==> src/rtl/sevenseg_scan_ctrl_if.sv <==
// Signal bundle between the board-side status sources and the seven-segment scan controller.
// The controller takes the slave view; the requester/board side takes the master view.
interface sevenseg_scan_ctrl_if;
    logic [31:0] i_val0;
    logic [31:0] i_val1;
    logic [31:0] i_val2;
    logic [31:0] i_val3;
    logic [1:0]  i_sel;
    logic        i_auto;
    logic        i_lz_blank;
    logic        i_en;
    logic [7:0]  o_an;
    logic [6:0]  o_seg;
    logic        o_dp;
    logic [1:0]  o_src;
    logic        o_frame;

    modport master (
        output i_val0, i_val1, i_val2, i_val3, i_sel, i_auto, i_lz_blank, i_en,
        input  o_an, o_seg, o_dp, o_src, o_frame
    );

    modport slave (
        input  i_val0, i_val1, i_val2, i_val3, i_sel, i_auto, i_lz_blank, i_en,
        output o_an, o_seg, o_dp, o_src, o_frame
    );
endinterface

==> src/rtl/sevenseg_scan_ctrl.sv <==
// Eight-digit seven-segment scanner: snapshots one of four 32-bit sources per frame and
// multiplexes it onto active-low anode/cathode pins with an internal prescaler.
module sevenseg_scan_ctrl #(
    parameter int unsigned DIV        = 25000,
    parameter int unsigned ROT_FRAMES = 1000
) (
    input  logic               clk,
    input  logic               rstn,
    sevenseg_scan_ctrl_if.slave bus
);
    localparam int unsigned CW  = $clog2(DIV);
    localparam int unsigned FCW = (ROT_FRAMES > 1) ? $clog2(ROT_FRAMES) : 1;
    localparam logic [CW-1:0]  CNT_LAST = CW'(DIV - 1);
    localparam logic [FCW-1:0] FC_LAST  = FCW'(ROT_FRAMES - 1);

    logic [CW-1:0]  cnt_q,   cnt_d;
    logic [2:0]     dig_q,   dig_d;
    logic [FCW-1:0] fc_q,    fc_d;
    logic [31:0]    snap_q,  snap_d;
    logic [7:0]     an_q,    an_d;
    logic [6:0]     seg_q,   seg_d;
    logic           dp_q,    dp_d;
    logic [1:0]     src_q,   src_d;
    logic           frame_q, frame_d;

    logic           tick;
    logic [1:0]     src_nxt;
    logic [31:0]    val_sel;
    logic [31:0]    shifted;
    logic           lz_hit;

    function automatic logic [6:0] hex7(input logic [3:0] n);
        case (n)
            4'h0: hex7 = 7'b0000001;
            4'h1: hex7 = 7'b1001111;
            4'h2: hex7 = 7'b0010010;
            4'h3: hex7 = 7'b0000110;
            4'h4: hex7 = 7'b1001100;
            4'h5: hex7 = 7'b0100100;
            4'h6: hex7 = 7'b0100000;
            4'h7: hex7 = 7'b0001111;
            4'h8: hex7 = 7'b0000000;
            4'h9: hex7 = 7'b0000100;
            4'hA: hex7 = 7'b0001000;
            4'hB: hex7 = 7'b1100000;
            4'hC: hex7 = 7'b0110001;
            4'hD: hex7 = 7'b1000010;
            4'hE: hex7 = 7'b0110000;
            default: hex7 = 7'b0111000;
        endcase
    endfunction

    assign tick = (cnt_q == CNT_LAST) && bus.i_en;

    always_comb begin
        case (src_nxt)
            2'd0:    val_sel = bus.i_val0;
            2'd1:    val_sel = bus.i_val1;
            2'd2:    val_sel = bus.i_val2;
            default: val_sel = bus.i_val3;
        endcase
    end

    always_comb begin
        cnt_d   = cnt_q;
        dig_d   = dig_q;
        fc_d    = fc_q;
        snap_d  = snap_q;
        an_d    = an_q;
        seg_d   = seg_q;
        dp_d    = dp_q;
        src_d   = src_q;
        frame_d = 1'b0;
        src_nxt = bus.i_sel;
        shifted = '0;
        lz_hit  = 1'b0;

        if (bus.i_auto) begin
            src_nxt = (fc_q == FC_LAST) ? src_q + 2'd1 : src_q;
        end else begin
            fc_d = '0;
        end

        // Disable beats a coincident tick, so no snapshot is taken on that edge.
        if (!bus.i_en) begin
            cnt_d = '0;
            dig_d = 3'd7;
            an_d  = '1;
            seg_d = '1;
            dp_d  = 1'b1;
        end else begin
            cnt_d = tick ? '0 : cnt_q + 1'b1;
            if (tick) begin
                dig_d = dig_q + 3'd1;
                if (dig_q == 3'd7) begin
                    src_d   = src_nxt;
                    snap_d  = val_sel;
                    frame_d = 1'b1;
                    if (bus.i_auto) begin
                        fc_d = (fc_q == FC_LAST) ? '0 : fc_q + 1'b1;
                    end
                end
                // Digit is decoded from snap_d so a frame edge shows the fresh snapshot.
                shifted = snap_d >> {dig_d, 2'b00};
                lz_hit  = bus.i_lz_blank && (dig_d != 3'd0) && (shifted == '0);
                an_d    = ~(8'b1 << dig_d);
                seg_d   = lz_hit ? '1 : hex7(shifted[3:0]);
                dp_d    = (dig_d != {1'b0, src_d});
            end
        end
    end

    always_ff @(posedge clk or negedge rstn) begin
        if (!rstn) begin
            cnt_q   <= '0;
            dig_q   <= 3'd7;
            fc_q    <= '0;
            snap_q  <= '0;
            an_q    <= '1;
            seg_q   <= '1;
            dp_q    <= 1'b1;
            src_q   <= '0;
            frame_q <= 1'b0;
        end else begin
            cnt_q   <= cnt_d;
            dig_q   <= dig_d;
            fc_q    <= fc_d;
            snap_q  <= snap_d;
            an_q    <= an_d;
            seg_q   <= seg_d;
            dp_q    <= dp_d;
            src_q   <= src_d;
            frame_q <= frame_d;
        end
    end

    assign bus.o_an    = an_q;
    assign bus.o_seg   = seg_q;
    assign bus.o_dp    = dp_q;
    assign bus.o_src   = src_q;
    assign bus.o_frame = frame_q;
endmodule

==> src/flat_wrapper.sv <==
// flat-port wrapper written by rule: the top's interface ports become plain ports
module sevenseg_scan_ctrl_flat 
#(
    parameter int unsigned DIV        = 25000,
    parameter int unsigned ROT_FRAMES = 1000
)
  (clk, rstn, bus_i_val0, bus_i_val1, bus_i_val2, bus_i_val3, bus_i_sel, bus_i_auto, bus_i_lz_blank, bus_i_en, bus_o_an, bus_o_seg, bus_o_dp, bus_o_src, bus_o_frame);
  sevenseg_scan_ctrl_if bus_i ();
  input  logic clk;
  input  logic rstn;
  input wire logic [$bits(bus_i.i_val0)-1:0] bus_i_val0;
  input wire logic [$bits(bus_i.i_val1)-1:0] bus_i_val1;
  input wire logic [$bits(bus_i.i_val2)-1:0] bus_i_val2;
  input wire logic [$bits(bus_i.i_val3)-1:0] bus_i_val3;
  input wire logic [$bits(bus_i.i_sel)-1:0] bus_i_sel;
  input wire logic [$bits(bus_i.i_auto)-1:0] bus_i_auto;
  input wire logic [$bits(bus_i.i_lz_blank)-1:0] bus_i_lz_blank;
  input wire logic [$bits(bus_i.i_en)-1:0] bus_i_en;
  output wire logic [$bits(bus_i.o_an)-1:0] bus_o_an;
  output wire logic [$bits(bus_i.o_seg)-1:0] bus_o_seg;
  output wire logic [$bits(bus_i.o_dp)-1:0] bus_o_dp;
  output wire logic [$bits(bus_i.o_src)-1:0] bus_o_src;
  output wire logic [$bits(bus_i.o_frame)-1:0] bus_o_frame;
  assign bus_i.i_val0 = bus_i_val0;
  assign bus_i.i_val1 = bus_i_val1;
  assign bus_i.i_val2 = bus_i_val2;
  assign bus_i.i_val3 = bus_i_val3;
  assign bus_i.i_sel = bus_i_sel;
  assign bus_i.i_auto = bus_i_auto;
  assign bus_i.i_lz_blank = bus_i_lz_blank;
  assign bus_i.i_en = bus_i_en;
  assign bus_o_an = bus_i.o_an;
  assign bus_o_seg = bus_i.o_seg;
  assign bus_o_dp = bus_i.o_dp;
  assign bus_o_src = bus_i.o_src;
  assign bus_o_frame = bus_i.o_frame;
  sevenseg_scan_ctrl #(.DIV(DIV), .ROT_FRAMES(ROT_FRAMES)) u_core (.clk(clk), .rstn(rstn), .bus(bus_i));
endmodule
==> config.mk <==
export PLATFORM = ihp-sg13g2
export DESIGN_NAME = sevenseg_scan_ctrl_flat
export DESIGN_NICKNAME = d
export VERILOG_FILES = /design/src/rtl/sevenseg_scan_ctrl_if.sv /design/src/rtl/sevenseg_scan_ctrl.sv /design/src/flat_wrapper.sv
export SDC_FILE = /design/constraint.sdc
export NUM_CORES = 1
export LEC_CHECK = 0
export ABC_AREA = 1
export BUFFER_PORTS_ARGS = -buffer_cell sg13g2_buf_2
export CAP_MARGIN = 15
export CORE_AREA = 20 20 185 188
export CTS_CLUSTER_DIAMETER = 50
export CTS_CLUSTER_SIZE = 7
export DETAILED_ROUTE_END_ITERATION = 8
export DIE_AREA = 0 0 205 208
export SYNTH_ARGS = -nofsm -noshare
export SYNTH_HDL_FRONTEND = slang
export SYNTH_SLANG_ARGS = --single-unit
export TNS_END_PERCENT = 20
==> constraint.sdc <==
create_clock -name clk -period 4.4 [get_ports clk]
set_clock_uncertainty 0.2 [all_clocks]
set_input_delay 0.22 -clock clk [delete_from_list [all_inputs] [get_ports clk]]
set_output_delay 0.22 -clock clk [all_outputs]
set_load 0.03 [all_outputs]
After elaboration in Yosys (flattened, before gate mapping)
Memory sizes are Yosys's and may differ from the RTL's.
Index checks and enable logic that the tools add are counted.
Cells by class
  add/subtract/negate cells: 4
  eq/ne operators: 7
  shift-type cells: 2
  mux-type cells: 29
  bitwise operators: 1
  reduce and logical (&&, ||, !) cells: 7
Operator list (number)
  2-to-1 mux 32 bit: 3
  case mux 32 bit (3 select lines): 1
  2-to-1 mux 10 bit: 6
  logical NOT 32 bit: 1
  >> shifter 32 x 5 -> 32 bit: 1
  2-to-1 mux 15 bit: 2
  2-to-1 mux 7 bit: 3
  2-to-1 mux 8 bit: 2
  adder 15 x 1 -> 15 bit (second input constant): 1
  == test 15 bit (second input constant): 1
  adder 10 x 1 -> 10 bit (second input constant): 1
  == test 10 bit (second input constant): 1
  2-to-1 mux 2 bit: 5
  NOT 8 bit: 1
  << shifter 1 x 3 -> 8 bit (first input constant): 1
  2-to-1 mux 3 bit: 2
  2-to-1 mux 1 bit: 5
  adder 3 x 1 -> 3 bit (second input constant): 1
  == test 3 bit (second input constant): 1
  logical AND 1 bit: 3
  inequality test 3 x 2 -> 1 bit: 1
  nonzero test 3 bit: 1
  adder 2 x 1 -> 2 bit (second input constant): 1
  == test 2 x 1 -> 1 bit (second input constant): 1
  other kinds (4): 4
Storage, ports and cells
  bits in registers: 79
  ROM bits: 112
  bits of input ports: 135
  memories kept: 1
Memories
  (no name shown): depth 16, width 7, read ports 1, clocked after memory_dff 0, write ports 0, line sevenseg_scan_ctrl.sv:33  | case (n)

Logic depth before layout (Yosys ltp)
Gate-level depths: netlist (run 1).
  word-level depth: 14
  mapped depth: 28
  gate-level depth less buffers: 27

Worst setup path before layout (run 1)
Ideal clock, no wire load.
  kind: register -> register
  start point: register u_core.fc_q[5]
  end point: register u_core.seg_q[5] (netlist: u_core.bus.o_seg[5])
  arrival: 1.825 ns
  data required time: 4.083 ns
  path slack: 2.258 ns
  cell stages (with the launch flop): 23
  path buffers: 2
  clock period less this slack: 2.142 ns
  path through: dfrbpq_1 > nand2_1 > nor2_2 > nand2_2 > nor2b_2 > xnor2_1 > a21oi_2 > buf_8 > nor2_2 > buf_8 > nand2_2 > nand2_2 > nor2b_2 > nand2_2 > nand3_1 > nand2_2 > a21oi_2 > nand2b_2 > o21ai_1 > nor2_1 > nor2_2 > nand3_1 > nand2_1
Between the ends
  word-level cells in the longest chain between the ends: 14
  elaborated cells on any way between the ends: 17
RTL lines
  start, declared: line sevenseg_scan_ctrl.sv:18  | logic [FCW-1:0] fc_q, fc_d;
  start signal, assigned: line sevenseg_scan_ctrl.sv:117  | fc_q <= '0;
  start signal, assigned: line sevenseg_scan_ctrl.sv:127  | fc_q <= fc_d;
  == test 10 bit (*): line sevenseg_scan_ctrl.sv:79  | src_nxt = (fc_q == FC_LAST) ? src_q + 2'd1 : src_q;
  2-to-1 mux 2 bit (*): line sevenseg_scan_ctrl.sv:79
  2-to-1 mux 2 bit (*): line sevenseg_scan_ctrl.sv:78  | if (bus.i_auto) begin
  == test 2 bit, or another cell as far along: line sevenseg_scan_ctrl.sv:56  | case (src_nxt)
  case mux 32 bit (3 select lines) (*): line sevenseg_scan_ctrl.sv:56
  2-to-1 mux 32 bit (*): line sevenseg_scan_ctrl.sv:95  | if (dig_q == 3'd7) begin
  2-to-1 mux 32 bit (*): line sevenseg_scan_ctrl.sv:93  | if (tick) begin
  2-to-1 mux 32 bit (*): line sevenseg_scan_ctrl.sv:85  | if (!bus.i_en) begin
  >> shifter 32 x 5 -> 32 bit (*): line sevenseg_scan_ctrl.sv:104  | shifted = snap_d >> {dig_d, 2'b00};
  branches (longest 2 deep; another with memory (16 x 7 bit))
  2-to-1 mux 7 bit (*): line sevenseg_scan_ctrl.sv:107  | seg_d = lz_hit ? '1 : hex7(shifted[3:0]);
  2-to-1 mux 7 bit (*): line sevenseg_scan_ctrl.sv:93
  2-to-1 mux 7 bit (*): line sevenseg_scan_ctrl.sv:85
  end signal, assigned: line sevenseg_scan_ctrl.sv:130  | seg_q <= seg_d;
  end, declared: line sevenseg_scan_ctrl.sv:21  | logic [6:0] seg_q, seg_d;
Mark *: on every way between the ends. The select of a mux whose other input is x is not followed.
A chain may end at the register's enable or synchronous reset.

Final worst setup path (run 1)
  start point: register u_core.fc_q[0]
  end point: register u_core.seg_q[5] (netlist: u_core.bus.o_seg[5])
The elaborated chain is that of the path after synthesis.

==> metrics, run 1 <==
status=finished, violations left; failing checks=max-fanout violations; Period minus WS final=around 2.9 ns; CTS resizes=0; pin count of the biggest net entering global routing=17; DR vias/cell=about 5.7; syn_area_per_cell=between 10 and 15 sq um; top routing layer used=Metal5; Core Region=around 27000 sq um; Clock Latency Late Sink=approximately 0.30 ns; max-slew violation count=0; clock sinks=76; FP Rows=43; clk slew on worst S/H paths=about 0.03 ns; Layout Nets=between 1000 and 1500; overall global routing resource usage=between 8 and 9%; H-tree lvl count=4; WL final=approximately 27000 um; final worst-path cycle share=between 60% and 70%; first-pass GRT wire length=41920 um; Slew headroom=72.93%; Setup TNS=0 ns; HPWL after DPL=22650 um; maxcap violations=0; RSZ-0062 raised after global routing=no; wire per inst=between 20 and 25 um; worst-margin pin slew=a little under 0.7 ns; P&R area growth vs syn=19.43%; reg-to-reg slack, setup=~1.5 ns; ANT cells=0; CTS Buffer Depth=2; Setup Buffers After CTS=0; worst path buffer plus inverter count=3; Yosys cell types=34; Peak Freq=344.8 MHz; commonest non-fill, non-tap cell in the layout=nand2_1; Mapped Area=approximately 11000 sq um; main flop type after synthesis=dfrbpq_1; 1st-pass router iterations=5; critical path's top delay family=simple AND/OR/NAND/NOR gates; vias=6239; Required @ worst endpoint=4.38 ns; antenna violations before repair=0; # fillers=1722; WHS=0.02749 ns; Die Span Y=~210 um; Initial Util=between 40 and 50%; leakage=922.1 nW; Syn Inst Count=908; Synth Register Bits=76; antenna viol nets, final=0; CP Data Arrival Time=approximately 2.9 ns; wire length on Metal2=approximately 15000 um; Metal3 WL post-DR=about 11000 um; max-fanout violation count=1; clk root buf=buf_8; cts bufs inserted=17; DIE AREA=between 40000 and 50000 sq um; CP max-delay cell=dfrbpq_1; Hold Vio Cnt, Final=0; crit path max fanout=7; CP most frequent cell=nand2_2; PortBufs=between 150 and 200; pre-CTS WS=~1.5 ns; Startpoint Class=flop; WS Path Type=flop to flop; Critical Path End Type=flop; Crit path largest cell delay=approximately 0.21 ns; CTS tree=done; die width=205 um; synth warn=1; number of global-route vias before repair=roughly 6300; # setup viols final=0; post-synthesis sequential area ratio=between 30% and 40%; most frequent cells in the layout=nand2_1, buf_2, inv_1; GRT Residual Overflow=0; Syn Nets=approximately 1000; fin util=a little under half; Initial DRC Count=around 290; DRC=0; WL Metal4=847 um; slack of the critical path=between 1 and 1.5 ns; pwr dens=150.2 nW/um^2; cts hold-fix bufs=3; gp weighted congestion=around 0.58; Tapcells=0; # IOs=~150; hold crit path type=input port to flop; share of layout cells above drive strength 1=about a fifth; VDD IR-drop max=3706 uV
## tightest hold or removal path: cells and delay by family
kind,cells,cell delay (ns)
buf+inv,1,0.05
simple gates,2,0.10
compound gates,2,0.10
## Yosys cell counts (all sizes together), types with 11 or more instances
| cell | instances | share of area [%] |
|---|---|---|
| o21ai | 31 | 2.6 |
| nand2 | 265 | 19 |
| nor2 | 101 | 7.3 |
| dfrbpq | 76 | 35 |
| nand3 | 79 | 6.7 |
| inv | 120 | 6.2 |
| a21oi | 48 | 4.4 |
| a22oi | 29 | 2.9 |
| nor2b | 60 | 5.2 |
| buf | 37 | 4.8 |
| nor3 | 26 | 2.4 |
| nand2b | 11 | 1.0 |
## registers in the layout, summed over array words and instances, names as in the netlist
| name | flops |
|---|---|
| u_core.cnt_q | 15 |
| u_core.bus.o_seg | 7 |
| u_core.bus.o_dp | 1 |
| u_core.fc_q | 10 |
| u_core.dig_q | 3 |
| u_core.bus.o_frame | 1 |
| u_core.snap_q | 29 |
| u_core.bus.o_src | 2 |
| u_core.bus.o_an | 8 |
## logic make-up after synthesis
| logic type | share of synthesized area (%) |
|---|---|
| AO/OA/AOI/OAI | 10.18 |
| multiplexers | 0.1693 |
| buffers and inverters | 11.12 |
| AND/OR/NAND/NOR | 42.97 |
| flip-flops | 34.74 |
| XOR/XNOR | 0.8127 |
## power breakdown
group          switching (W)  internal [W]  total (W)
sequential        0.00000243      0.000909   0.000911
combinational       0.000136     0.0000964   0.000232
clock               0.000233      0.000546   0.000780
## cell type report
cell class                 count  area (sq um)  share of cell area [%]
inverter                     120         667.7                   5.216
clock buffer                  17         749.3                   5.854
multi-input combinational    674          5802                   45.33
sequential                    76          3723                   29.09
timing repair buffer         211          1836                   14.34
clock inverter                 4         21.77                  0.1701
## metrics by stage
stage               cells  area (sq um)  power (W)
global route         1102         12800   0.001991
CTS                  1102         12800   0.001934
finish               1102         12800   0.001923
detailed placement   1078         11980   0.001147
floorplan             908         10720   0.001066
global placement     1078         11980   0.001147
## per-layer routing
layer	GRT usage [%]	vias to the layer above
Metal1	-	3315
Metal2	22.91	2800
Metal3	12.79	121
Metal4	0	3
Metal5	0	-
## final timing paths
path / from / endpoint / cells after the start
worst max-delay path: u_core.fc_q[0] / u_core.bus.o_seg[5] / 26
worst min-delay path: bus_i_val0[7] / u_core.snap_q[7] / 5
worst max register to register: u_core.fc_q[0] / u_core.bus.o_seg[5] / 26
worst min register to register: u_core.cnt_q[0] / u_core.cnt_q[0] / 1
max in group asynchronous: rstn / u_core.snap_q[27] / 6
min in group asynchronous: rstn / u_core.cnt_q[2] / 2
(Power assumes the default switching activity.)
==> run 2: changes to the inputs <==
==> constraint.sdc (replaced) <==
create_clock -name clk -period 2.8 [get_ports clk]
set_clock_uncertainty 0.2 [all_clocks]
set_input_delay 0.14 -clock clk [delete_from_list [all_inputs] [get_ports clk]]
set_output_delay 0.14 -clock clk [all_outputs]
set_load 0.03 [all_outputs]
==> metrics, run 2 (same netlist as run 1, synthesis figures left out) <==
FP Rows=43 (unchanged); overall global routing resource usage=8.993% (+0.38 points); FF-to-FF End=u_core.bus.o_seg[6]; first-pass GRT wire length=43620 um (+4.1%); Peak Freq=389.4 MHz (+13%); # fillers=1698 (-1.4%); hold crit path type=input port to flop; Register Area=3723 sq um (unchanged); crit path max fanout=7 (unchanged); R2R depth=27 (+3.8%); pwr dens=228.6 nW/um^2 (+52%); worst-margin pin slew=0.3243 ns (-0.3544 ns); # setup viols final=0 (unchanged); vias=6396 (+2.5%); cts bufs inserted=17 (unchanged); antenna viol nets, final=0 (unchanged); Hold Vio Cnt, Final=0 (unchanged); clock sinks=76 (unchanged); Initial Util=40.05% (unchanged); die width=205 um (unchanged); Critical Path End Type=flop; DIE AREA=42640 sq um (unchanged); VDD IR-drop max=16750 uV (+350%); Worst R2R Start=u_core.fc_q[5]; status=finished, violations left; Initial DRC Count=364 (+25%); # IOs=154 (unchanged); max-fanout violation count=1 (unchanged); Required @ worst endpoint=2.79 ns (-1.59 ns); antenna violations before repair=0 (unchanged); pin count of the biggest net entering global routing=17 (unchanged); hold-critical path depth=5 (unchanged); clk root buf=buf_8; worst-case hold path end point=u_core.snap_q[18]; PortBufs=153 (unchanged); CTS Buffer Depth=2 (unchanged); slack of the critical path=0.2320 ns (-1.268 ns); CTS tree=done; fin util=49.97% (+2.1 points); most frequent cells in the layout=nand2_1, buf_2, inv_1; failing checks=max-fanout violations; Layout Nets=1275 (+3.2%); H-tree lvl count=4 (unchanged); biggest regs=u_core.snap_q x29, u_core.cnt_q x15, u_core.fc_q x10; area occupied by multi-input gates=5810 sq um (+0.13%); final worst-path cycle share=91.71% (+26 points); share of layout cells above drive strength 1=21.10% (+0.23 points); CP Data Arrival Time=2.56 ns (-0.32 ns); ANT cells=0 (unchanged); max reg flops=29 (unchanged); hold_sp=bus_i_val1[18]; Die Span Y=208 um (unchanged); max-slew violation count=0 (unchanged); Clock Latency Late Sink=0.31 ns (about the same); Slew headroom=87.07% (+14 points); maxcap violations=0 (unchanged); GRT Residual Overflow=0 (unchanged); commonest non-fill, non-tap cell in the layout=nand2_1; clk slew on worst S/H paths=0.03 ns (about the same); RSZ-0062 raised after global routing=no; HPWL after DPL=23040 um (+1.7%); Setup TNS=0 ns (unchanged); leakage=893.3 nW (-3.1%); Core Region=26760 sq um (unchanged); Period minus WS final=2.568 ns (-0.3324 ns); WS Path Type=flop to flop; DR vias/cell=5.601 (-1.1%); gp weighted congestion=0.5819 (+0.50%); reg-to-reg slack, setup=0.23 ns (-1.27 ns); WL final=28300 um (+4.2%); 1st-pass router iterations=5 (unchanged); pre-CTS WS=0.2280 ns (-1.296 ns); wire per inst=24.78 um (+0.58%); Startpoint Class=flop; WHS=0.01835 ns (-0.009142 ns); Tapcells=0 (unchanged); P&R area growth vs syn=24.77%; number of global-route vias before repair=6488 (+2.4%); largest register by flop count=u_core.snap_q; DRC=0 (unchanged)
## run 2: changes by cell type in the layout (fill, tap and decap cells not counted), moves of 3 or more
cell,previous run,this run
buf_1,55,61
buf_2,153,158
dlygate4sd3_1,3,28
buf_4,0,3
## run 2: worst max-delay path, stage by stage, from the launching register on
cell,delay [ns]
dfrbpq_1,0.22
nand2_1,0.08
nor2_2,0.07
nand2_2,0.05
nor2b_2,0.08
nand2_1,0.06
nand2_1,0.04
nand3_1,0.08
nand2_2,0.12
buf_1,0.13
nor2_2,0.07
buf_8,0.09
nand2_1,0.04
nand2_1,0.05
nor2_1,0.07
nand2_1,0.13
nand3_1,0.08
nand3_1,0.09
nand2_1,0.08
nand2_2,0.06
nand2_2,0.09
inv_2,0.06
nor2b_1,0.06
nand2_1,0.07
nor2_2,0.07
nand2_2,0.10
nand3_1,0.07
nand2_1,0.05
## run 2: how the worst max path moves through the flow
stage	slack [ns]	endpoint	start	depth (start not counted)
after floorplan	0.66	u_core.bus.o_seg[5]	u_core.fc_q[5]	22
after CTS	0.22	u_core.bus.o_seg[5]	u_core.fc_q[2]	22
after detailed placement	0.23	u_core.bus.o_seg[6]	u_core.fc_q[5]	24
after global placement	0.25	u_core.bus.o_seg[5]	u_core.fc_q[5]	22
final	0.23	u_core.bus.o_seg[6]	u_core.fc_q[5]	27
after global routing	0.01	u_core.bus.o_seg[6]	u_core.fc_q[5]	26
## run 2: through the flow
step                instances  cell area, sq um  total power (W)
floorplan                 908             10720         0.001674
global placement         1089             12080         0.001806
detailed placement       1089             12080         0.001810
CTS                      1138             13310         0.003065
global route             1142             13370         0.003163
finish                   1142             13370         0.003057
## run 2: report_power, final
part	switching (W)	internal (W)
sequential	0.00000374	0.00143
combinational	0.000224	0.000184
clock	0.000359	0.000859
## run 2: layout make-up
class                   count  area share (%)
flip-flops and latches     76           27.84
multi-input cells         674           43.45
clock inverters             4          0.1628
inverters                 120           4.993
clock buffers              17           5.604
repair buffers            251           17.95
## run 2: metal layers
metal,wire [um],global-route usage (%)
Metal3,11490,13.18
Metal2,15910,24.11
Metal4,860,0.03170
Metal5,37,0
## run 2: what timing repair did
item | 4_1_cts | 5_1_grt
setup endpoints to repair | 0 | 6
setup buffers | 0 | 4
resized for setup | 0 | 4
hold buffers | 28 | 0
hold endpoints to repair | 32 | 0
